--- config.mk ---
export PLATFORM = asap7
export DESIGN_NAME = memory_io_unit
export DESIGN_NICKNAME = d
export VERILOG_FILES = /design/src/rtl/elc3_pkg.sv /design/src/rtl/mem_io_regs.sv /design/src/rtl/memory_io_unit.sv
export SDC_FILE = /design/constraint.sdc
export NUM_CORES = 1
export LEC_CHECK = 0
export ABC_AREA = 1
export BUFFER_PORTS_ARGS = -buffer_cell BUFx2_ASAP7_75t_R
export CORE_MARGIN = 1.5
export CORE_UTILIZATION = 32
export CORNER = TC
export CTS_CLUSTER_DIAMETER = 40
export DETAILED_ROUTE_END_ITERATION = 16
export SLEW_MARGIN = 20
export SYNTH_ARGS = -nofsm -noshare
export SYNTH_HDL_FRONTEND = slang
export SYNTH_SLANG_ARGS = --single-unit
--- constraint.sdc ---
# times in ps, capacitances in fF
create_clock -name clk -period 400 [get_ports clk]
set_clock_uncertainty 20 [all_clocks]
set_input_delay 40 -clock clk [delete_from_list [all_inputs] [get_ports clk]]
set_output_delay 40 -clock clk [all_outputs]
set_load 5 [all_outputs]
--- src/rtl/elc3_pkg.sv ---
// eLC-3 memory/I-O shared definitions.
// Memory-mapped I/O register addresses and access FSM states.
package elc3_pkg;

  localparam logic [15:0] KBSR_ADDR = 16'hFE00;
  localparam logic [15:0] KBDR_ADDR = 16'hFE02;
  localparam logic [15:0] DSR_ADDR  = 16'hFE04;
  localparam logic [15:0] DDR_ADDR  = 16'hFE06;
  localparam logic [6:0]  IO_PAGE_PREFIX = 7'h7F;

  typedef enum logic [2:0] {
    IDLE,
    SRAM_ACC,
    IO_ACC,
    DDR_STALL,
    DONE,
    RELEASE
  } mio_state_t;

  function automatic logic is_io(input logic [15:0] a);
    return a[15:9] == IO_PAGE_PREFIX;
  endfunction

endpackage

--- src/rtl/mem_io_regs.sv ---
// Keyboard and display registers of the eLC-3 I/O page.
// Captures keyboard strobes and runs the display valid/ready handshake.
module mem_io_regs
  import elc3_pkg::*;
(
  input  logic        clk,
  input  logic        rst_n,
  input  logic        kb_valid,
  input  logic [7:0]  kb_data,
  input  logic        rd_kbdr,
  input  logic        ddr_wr,
  input  logic [7:0]  ddr_wdata,
  input  logic        ddr_ready,
  output logic [15:0] kbsr,
  output logic [15:0] kbdr,
  output logic        ddr_valid,
  output logic [7:0]  ddr_data
);

  logic       kb_rdy_q, kb_rdy_d;
  logic       kb_ovr_q, kb_ovr_d;
  logic [7:0] kb_chr_q, kb_chr_d;
  logic       ddr_vld_q, ddr_vld_d;
  logic [7:0] ddr_chr_q, ddr_chr_d;

  always_comb begin
    kb_rdy_d  = kb_rdy_q;
    kb_ovr_d  = kb_ovr_q;
    kb_chr_d  = kb_chr_q;
    ddr_vld_d = ddr_vld_q;
    ddr_chr_d = ddr_chr_q;
    // a char arriving with the KBDR read beats the clear
    if (kb_valid) begin
      kb_chr_d = kb_data;
      kb_rdy_d = 1'b1;
      kb_ovr_d = rd_kbdr ? 1'b0 : (kb_ovr_q | kb_rdy_q);
    end else if (rd_kbdr) begin
      kb_rdy_d = 1'b0;
      kb_ovr_d = 1'b0;
    end
    if (ddr_wr) begin
      ddr_vld_d = 1'b1;
      ddr_chr_d = ddr_wdata;
    end else if (ddr_vld_q && ddr_ready) begin
      ddr_vld_d = 1'b0;
    end
  end

  always_ff @(posedge clk or negedge rst_n) begin
    if (!rst_n) begin
      kb_rdy_q  <= 1'b0;
      kb_ovr_q  <= 1'b0;
      kb_chr_q  <= 8'h00;
      ddr_vld_q <= 1'b0;
      ddr_chr_q <= 8'h00;
    end else begin
      kb_rdy_q  <= kb_rdy_d;
      kb_ovr_q  <= kb_ovr_d;
      kb_chr_q  <= kb_chr_d;
      ddr_vld_q <= ddr_vld_d;
      ddr_chr_q <= ddr_chr_d;
    end
  end

  assign kbsr      = {kb_rdy_q, kb_ovr_q, 14'b0};
  assign kbdr      = {8'h00, kb_chr_q};
  assign ddr_valid = ddr_vld_q;
  assign ddr_data  = ddr_chr_q;

endmodule

--- src/rtl/memory_io_unit.sv ---
// eLC-3 memory/I-O access unit: SRAM sequencing with wait states
// plus the memory-mapped keyboard/display page.
module memory_io_unit
  import elc3_pkg::*;
#(
  parameter int WAIT_STATES = 2,
  parameter int DATA_W      = 16
) (
  input  logic              clk,
  input  logic              rst_n,
  input  logic              MIO_EN,
  input  logic              R_W,
  input  logic [DATA_W-1:0] MAR,
  input  logic [DATA_W-1:0] MDR,
  output logic [DATA_W-1:0] MEM_Data,
  output logic              R,
  output logic [DATA_W-1:0] SRAM_ADDR,
  output logic [DATA_W-1:0] SRAM_DQ_O,
  input  logic [DATA_W-1:0] SRAM_DQ_I,
  output logic              SRAM_CE_N,
  output logic              SRAM_OE_N,
  output logic              SRAM_WE_N,
  input  logic              KB_Valid,
  input  logic [7:0]        KB_Data,
  output logic              DDR_Valid,
  output logic [7:0]        DDR_Data,
  input  logic              DDR_Ready
);

  localparam int CW = (WAIT_STATES > 1) ? $clog2(WAIT_STATES) : 1;

  mio_state_t        state_q, state_d;
  logic [CW-1:0]     cnt_q, cnt_d;
  logic [DATA_W-1:0] addr_q, addr_d;
  logic [DATA_W-1:0] wdat_q, wdat_d;
  logic              rw_q, rw_d;
  logic [DATA_W-1:0] mdat_q, mdat_d;
  logic              r_q, r_d;
  logic              ce_n_q, ce_n_d;
  logic              oe_n_q, oe_n_d;
  logic              we_n_q, we_n_d;

  logic              rd_kbdr;
  logic              ddr_wr;
  logic [15:0]       kbsr;
  logic [15:0]       kbdr;
  logic [15:0]       io_rd;

  mem_io_regs u_regs (
    .clk       (clk),
    .rst_n     (rst_n),
    .kb_valid  (KB_Valid),
    .kb_data   (KB_Data),
    .rd_kbdr   (rd_kbdr),
    .ddr_wr    (ddr_wr),
    .ddr_wdata (wdat_q[7:0]),
    .ddr_ready (DDR_Ready),
    .kbsr      (kbsr),
    .kbdr      (kbdr),
    .ddr_valid (DDR_Valid),
    .ddr_data  (DDR_Data)
  );

  always_comb begin
    io_rd = 16'h0000;
    unique case (1'b1)
      addr_q == KBSR_ADDR: io_rd = kbsr;
      addr_q == KBDR_ADDR: io_rd = kbdr;
      addr_q == DSR_ADDR:  io_rd = {!DDR_Valid, 15'b0};
      default:             io_rd = 16'h0000;
    endcase
  end

  always_comb begin
    state_d = state_q;
    cnt_d   = cnt_q;
    addr_d  = addr_q;
    wdat_d  = wdat_q;
    rw_d    = rw_q;
    mdat_d  = mdat_q;
    r_d     = 1'b0;
    ce_n_d  = ce_n_q;
    oe_n_d  = oe_n_q;
    we_n_d  = we_n_q;
    rd_kbdr = 1'b0;
    ddr_wr  = 1'b0;
    case (state_q)
      IDLE: begin
        if (MIO_EN) begin
          addr_d = MAR;
          wdat_d = MDR;
          rw_d   = R_W;
          if (is_io(MAR)) begin
            state_d = IO_ACC;
          end else begin
            state_d = SRAM_ACC;
            cnt_d   = CW'(WAIT_STATES - 1);
            ce_n_d  = 1'b0;
            oe_n_d  = R_W;
            we_n_d  = !R_W;
          end
        end
      end
      SRAM_ACC: begin
        if (cnt_q == '0) begin
          if (!rw_q) mdat_d = SRAM_DQ_I;
          ce_n_d  = 1'b1;
          oe_n_d  = 1'b1;
          we_n_d  = 1'b1;
          state_d = DONE;
        end else begin
          cnt_d = cnt_q - CW'(1);
        end
      end
      IO_ACC: begin
        state_d = DONE;
        if (rw_q) begin
          if (addr_q == DDR_ADDR) begin
            if (DDR_Valid) state_d = DDR_STALL;
            else           ddr_wr  = 1'b1;
          end
        end else begin
          mdat_d  = io_rd;
          rd_kbdr = (addr_q == KBDR_ADDR);
        end
      end
      DDR_STALL: begin
        if (!DDR_Valid) begin
          ddr_wr  = 1'b1;
          state_d = DONE;
        end
      end
      DONE: begin
        r_d     = 1'b1;
        state_d = RELEASE;
      end
      RELEASE: begin
        if (!MIO_EN) state_d = IDLE;
      end
      default: state_d = IDLE;
    endcase
  end

  always_ff @(posedge clk or negedge rst_n) begin
    if (!rst_n) begin
      state_q <= IDLE;
      cnt_q   <= '0;
      addr_q  <= '0;
      wdat_q  <= '0;
      rw_q    <= 1'b0;
      mdat_q  <= '0;
      r_q     <= 1'b0;
      ce_n_q  <= 1'b1;
      oe_n_q  <= 1'b1;
      we_n_q  <= 1'b1;
    end else begin
      state_q <= state_d;
      cnt_q   <= cnt_d;
      addr_q  <= addr_d;
      wdat_q  <= wdat_d;
      rw_q    <= rw_d;
      mdat_q  <= mdat_d;
      r_q     <= r_d;
      ce_n_q  <= ce_n_d;
      oe_n_q  <= oe_n_d;
      we_n_q  <= we_n_d;
    end
  end

  assign MEM_Data  = mdat_q;
  assign R         = r_q;
  assign SRAM_ADDR = addr_q;
  assign SRAM_DQ_O = wdat_q;
  assign SRAM_CE_N = ce_n_q;
  assign SRAM_OE_N = oe_n_q;
  assign SRAM_WE_N = we_n_q;

endmodule
==> flow_metrics.tcl, run 1 <==
set metrics [dict create \
    finalCritPeriodShare_pct 86.8 \
    first_pass_iters 3 \
    synth_area_sq_um 60.7 \
    holdCritPathClass "in2async" \
    wl_per_cell_microns 1.72 \
    switchingPower_mw 0.579 \
    cts_setup_buffers 0 \
    crit_arrival_ps 373 \
    dpl.hpwl_mm 1.06 \
    cts-root-buf "BUFx4" \
    worst_slack_ps 52.7 \
    dieArea_sq_um 281 \
    die_w_microns 16.8 \
    antenna_cells 0 \
    max_stage_delay_ps 90 \
    crit_type "reg2reg" \
    r2r_slack_ps 53 \
    crit_path_frequent_cell "NAND2x2" \
    rsz0062_at_grt "no" \
    synth_cells 441 \
    io_pins 123 \
    vdd_drop_max_mv 3.32 \
    cap_viol_max_count 0 \
    num-nets-final 784 \
    seqPwrFrac_pct 31.9 \
    cts.path.max_buffers 2 \
    tightest_slew_ps 195 \
    cellPowerDensity_nw_per_um2 15100 \
    p_int_mw 0.674 \
    grt_max_degree 42 \
    cellLeakagePower_nw 54.1 \
    path_cells "NAND2x2 > OR3x2 > NAND2x2 > NOR2x2 > NOR2x1 > AO21x2" \
    cts.sinks 76 \
    cts_max_level 3 \
    worstSetupStartpointType "register" \
    cpMaxStageDelayCell "DFFASRHQNx1" \
    slew_viol_final 0 \
    numCtsBuffers 9 \
    swShare_pct 46.2 \
    grt.overflow.total 0 \
    status "complete, no violations" \
    clk_transition_reported_paths_ps 24 \
    synth.distinct_cells 29 \
    power.share.clock_pct 12.8 \
    period_needed_ps 347 \
    syn_to_final_growth_pct 36.3 \
    max_freq_ghz 2.88 \
    syn_avg_cell_area_sq_um 0.138 \
    tns_ps 0 \
    viasPerCell 5.75 \
    vias 4748 \
    rows 50 \
    synth.ff_latch_count 76 \
    maxSlewHeadroom_pct 39.2 \
    drc 0 \
    comb_power_share_pct 55.3 \
    port_buffers 122 \
    grt_use_total_pct 6.16 \
    cts_tree "built" \
    gp_congestion 0.566 \
    die_height_microns 16.8 \
    worstPathMaxFanout 23 \
    start_util_pct 32.8 \
    required_ps 425 \
    core_sq_um 185 \
    wl_mm 1.42 \
    hold_violations 0 \
    ctsResizeCount 0 \
    synth_warnings 1 \
    worstSetupEndpointType "register" \
    preCtsSetupSlack_ps 56.7 \
    drive_above_1_share_pct 36.2 \
    final_antenna_net_count 0 \
    clk_latency_ps 64 \
    detailedRoute.firstIterationViolations 84 \
    finalSetupViolCount 0 \
    grt_pass1_wl_mm 2.27 \
    yosysSeqAreaShare_pct 47.5 \
    grt_pass1_vias 4521 \
]
-- worst max-delay path, delay by kind of cell (launching register included) --
| kind | cells | cell delay (ps) |
|---|---|---|
| simple gates | 5 | 186 |
| compound gates | 1 | 21 |
| flops | 1 | 90 |
-- timing repair --
item | CTS | global route
hold buffers | 80 | 5
setup endpoints to repair | 0 | 0
endpoints found under the hold margin | 97 | 5
-- flip-flops by register name, indices dropped and copies added (netlist names) --
| register | cells |
|---|---|
| rw_q | 1 |
| SRAM_DQ_O | 16 |
| MEM_Data | 16 |
| u_regs.kb_rdy_q | 1 |
| u_regs.ddr_data | 8 |
| R | 1 |
| u_regs.kb_ovr_q | 1 |
| SRAM_ADDR | 16 |
| u_regs.kb_chr_q | 8 |
| SRAM_OE_N | 1 |
| cnt_q | 1 |
| u_regs.ddr_valid | 1 |
| state_q | 3 |
| SRAM_WE_N | 1 |
| SRAM_CE_N | 1 |
-- worst paths after layout --
| check | startpoint | end | cells past startpoint |
|---|---|---|---|
| max | state_q[2] | MEM_Data[9] | 6 |
| min | rst_n | u_regs.kb_chr_q[3] | 2 |
| max reg2reg | state_q[2] | MEM_Data[9] | 6 |
| min reg2reg | cnt_q | cnt_q | 1 |
| max in group asynchronous | rst_n | SRAM_DQ_O[14] | 3 |
| min in group clk | MDR[2] | SRAM_DQ_O[2] | 4 |
-- layout make-up --
class | count | area [sq um]
Tap cell | 100 | 2.92
Multi-Input combinational cell | 267 | 26.5
Tie cell | 76 | 3.32
Clock buffer | 13 | 1.71
Fill cell | 917 | 102
Clock inverter | 2 | 0.160
Inverter | 76 | 3.34
Timing Repair Buffer | 216 | 15.9
Sequential cell | 76 | 28.8
-- routing by layer --
layer | wire length [microns] | track usage [%]
M4 | 148 | 2.71
M7 | 0 | 0
M3 | 623 | 11.0
M5 | 50 | 1.98
M2 | 598 | 14.6
M6 | 0 | 0
-- placed cells by master (no fill, tap or decap), drive strengths merged --
| cell | instances |
|---|---|
| AND4 | 2 |
| AOI211 | 8 |
| OR3 | 4 |
| OR4 | 1 |
| AND2 | 15 |
| DFFASRHQN | 76 |
| AO21 | 49 |
| AND3 | 40 |
| TIEHI | 76 |
| NAND2 | 39 |
| OR2 | 1 |
| XOR2 | 1 |
| BUF | 229 |
| NAND3 | 9 |
| NOR2 | 56 |
| AOI21 | 18 |
| OA21 | 1 |
| OAI21 | 20 |
| INV | 78 |
| NOR3 | 3 |
-- Yosys cell counts (all sizes together) --
master | number | area [sq um]
AOI21 | 18 | 2.10
AOI211 | 8 | 1.40
OR3 | 4 | 0.365
XOR2 | 1 | 0.160
DFFASRHQN | 76 | 28.8
NOR2 | 56 | 5.02
AO21 | 49 | 4.37
NAND2 | 39 | 3.53
AND3 | 40 | 3.50
NOR3 | 3 | 0.481
AND4 | 2 | 0.219
NAND3 | 9 | 1.44
BUF | 21 | 1.97
OAI21 | 20 | 2.33
INV | 76 | 3.34
OA21 | 1 | 0.102
TIEHI | 1 | 0.0437
AND2 | 15 | 1.31
OR4 | 1 | 0.117
OR2 | 1 | 0.0875
-- through the flow --
step / total power, mW / utilization [%] / hold slack [ps] / instances / cell area, sq um
after floorplan: 0.952 / - / -6.67 / 516 / 64.0
after global placement: 1.09 / 40.3 / 37.4 / 726 / 74.7
after detailed placement: 1.09 / 40.3 / 37.4 / 726 / 74.7
after CTS: 1.26 / 44.5 / 0.541 / 821 / 82.4
after global routing: 1.31 / 44.7 / 0.148 / 826 / 82.7
final: 1.25 / 44.7 / 1.12 / 826 / 82.7
-- power by group through the flow --
stage / Combinational, mW / Clock (mW) / Sequential (mW)
finish: 0.693 / 0.160 / 0.400
global route: 0.730 / 0.171 / 0.406
CTS: 0.699 / 0.164 / 0.401
detailed placement: 0.683 / 0 / 0.408
global placement: 0.678 / 0 / 0.407
floorplan: 0.556 / 0 / 0.396
-- cells by family after synthesis --
logic type,synth area share (%)
and+or+nand+nor,26.5
other,0.0721
DFF,47.5
xor gates and xnor gates,0.264
buffers and inverters,8.74
AOI/OAI and AO/OA,17.0
No activity file was read; power rests on OpenSTA's default activity.
==> run 2: changes to the inputs <==
--- a/config.mk
+++ b/config.mk
@@ -12,7 +12,10 @@
 export CORNER = TC
 export CTS_CLUSTER_DIAMETER = 40
 export DETAILED_ROUTE_END_ITERATION = 16
+export RECOVER_POWER = 25
+export SKIP_LAST_GASP = 1
 export SLEW_MARGIN = 20
 export SYNTH_ARGS = -nofsm -noshare
 export SYNTH_HDL_FRONTEND = slang
 export SYNTH_SLANG_ARGS = --single-unit
+export TNS_END_PERCENT = 10
==> flow_metrics.tcl, run 2 (synthesis gave the netlist of run 1 again) <==
set metrics [dict create \
    cts-root-buf "BUFx4" \
    antenna_cells 0 \
    hold_slack_ps 0.237 \
    cellPowerDensity_nw_per_um2 15200 \
    holdCritPathClass "in2async" \
    layout_common_cells "BUFx2 (208), DFFASRHQNx1 (76), TIEHIx1 (76)" \
    final_common_cell "BUFx2" \
    grt_use_total_pct 6.16 \
    preCtsSetupSlack_ps 56.7 \
    die_height_microns 16.8 \
    num-nets-final 784 \
    numPlacedInstances 726 \
    crit_arrival_ps 373 \
    numCtsBuffers 9 \
    clk_latency_ps 64 \
    wl_per_cell_microns 1.72 \
    grt_max_degree 42 \
    viasPerCell 5.75 \
    max_freq_ghz 2.88 \
    vdd_drop_max_mv 3.32 \
    first_pass_iters 3 \
    hold_violations 0 \
    vias 4748 \
    drive_above_1_share_pct 36.2 \
    worstSetupStartpointType "register" \
    rsz0062_at_grt "no" \
    cts_tree "built" \
    cap_viol_max_count 0 \
    detailedRoute.firstIterationViolations 84 \
    layout.cells.non_filler 826 \
    multi_input_area_sq_um 26.5 \
    worstSetupEndpointType "register" \
    drc 0 \
    cellLeakagePower_nw 53.9 \
    period_needed_ps 347 \
    final_antenna_net_count 0 \
    endpoint "MEM_Data[9]" \
    cts_max_level 3 \
    tns_ps 0 \
    r2r-end "MEM_Data[9]" \
    required_ps 425 \
    port_buffers 122 \
    dieArea_sq_um 281 \
    grt_pass1_vias 4521 \
    grt_pass1_wl_mm 2.27 \
    slew_viol_final 0 \
    rows 50 \
    cts.sinks 76 \
    fin_util_pct 44.6 \
    r2r_slack_ps 53 \
    grt.overflow.total 0 \
    start_util_pct 32.8 \
    nFillCells 915 \
    clk_transition_reported_paths_ps 24 \
    crit_type "reg2reg" \
    r2r-start "state_q[2]" \
    seq_area_sq_um 28.8 \
    worst_slack_ps 52.7 \
    dpl.hpwl_mm 1.06 \
    status "complete, no violations" \
    syn_to_final_growth_pct 36.2 \
    io_pins 123 \
    core_sq_um 185 \
    r2r_cells 6 \
    gp_congestion 0.566 \
    tightest_slew_ps 192 \
    wl_mm 1.42 \
    finalCritPeriodShare_pct 86.8 \
    cp-startpoint "state_q[2]" \
    die_w_microns 16.8 \
    worstPathMaxFanout 23 \
    cts.path.max_buffers 2 \
    maxSlewHeadroom_pct 40.1 \
    finalSetupViolCount 0 \
]
[run 2: changes by cell type in the layout (fill, tap and decap cells not counted)]
cell	change
BUFx2	+1
BUFx6f	-1
[run 2: area by class of cell]
type                    count  share of cell area (%)
inverters                  76                    4.04
clock inverters             2                   0.194
well taps                 100                    3.53
repair buffers            216                    19.2
flip-flops and latches     76                    34.9
multi-input cells         267                    32.1
clock buffers              13                    2.06
tie cells                  76                    4.02
[run 2: report_power, final]
part           total [mW]  internal, mW  leakage, nW  switching [mW]
Combinational       0.692         0.248         38.5           0.444
Sequential          0.400         0.343         13.0          0.0569
Clock               0.160        0.0822         2.41          0.0778
Total                1.25         0.674         53.9           0.579
[run 2: worst max-delay path: stages (launching register included)]
cell         delay [ps]
DFFASRHQNx1          90
NAND2x2              22
OR3x2                45
NAND2x2              36
NOR2x2               60
NOR2x1               23
AO21x2               21
[run 2: metal layers]
metal / up-vias / routed length, microns / track usage (%)
M7: - / 0 / 0
M6: 0 / 0 / 0
M5: 0 / 50 / 1.98
M4: 55 / 148 / 2.71
M3: 255 / 623 / 11.0
M2: 2559 / 598 / 14.6
M1: 1879 / - / -
[run 2: how the worst min path moves through the flow]
stage	end	from
finish	u_regs.kb_chr_q[3]	rst_n
floorplan	SRAM_CE_N	rst_n
CTS	SRAM_DQ_O[2]	MDR[2]
global route	SRAM_ADDR[7]	MAR[7]
detailed placement	cnt_q	cnt_q
global placement	cnt_q	cnt_q
[run 2: metrics by stage]
step	area, sq um	power, mW
after global placement	74.7	1.09
after detailed placement	74.7	1.09
after global routing	82.7	1.31
final	82.7	1.25
after CTS	82.4	1.26
after floorplan	64.0	0.952
[run 2: timing repair]
item / CTS / global route
setup buffers: 0 / 0
hold endpoints to repair: 97 / 5
gates resized for setup: 0 / 0
hold buffers: 80 / 5
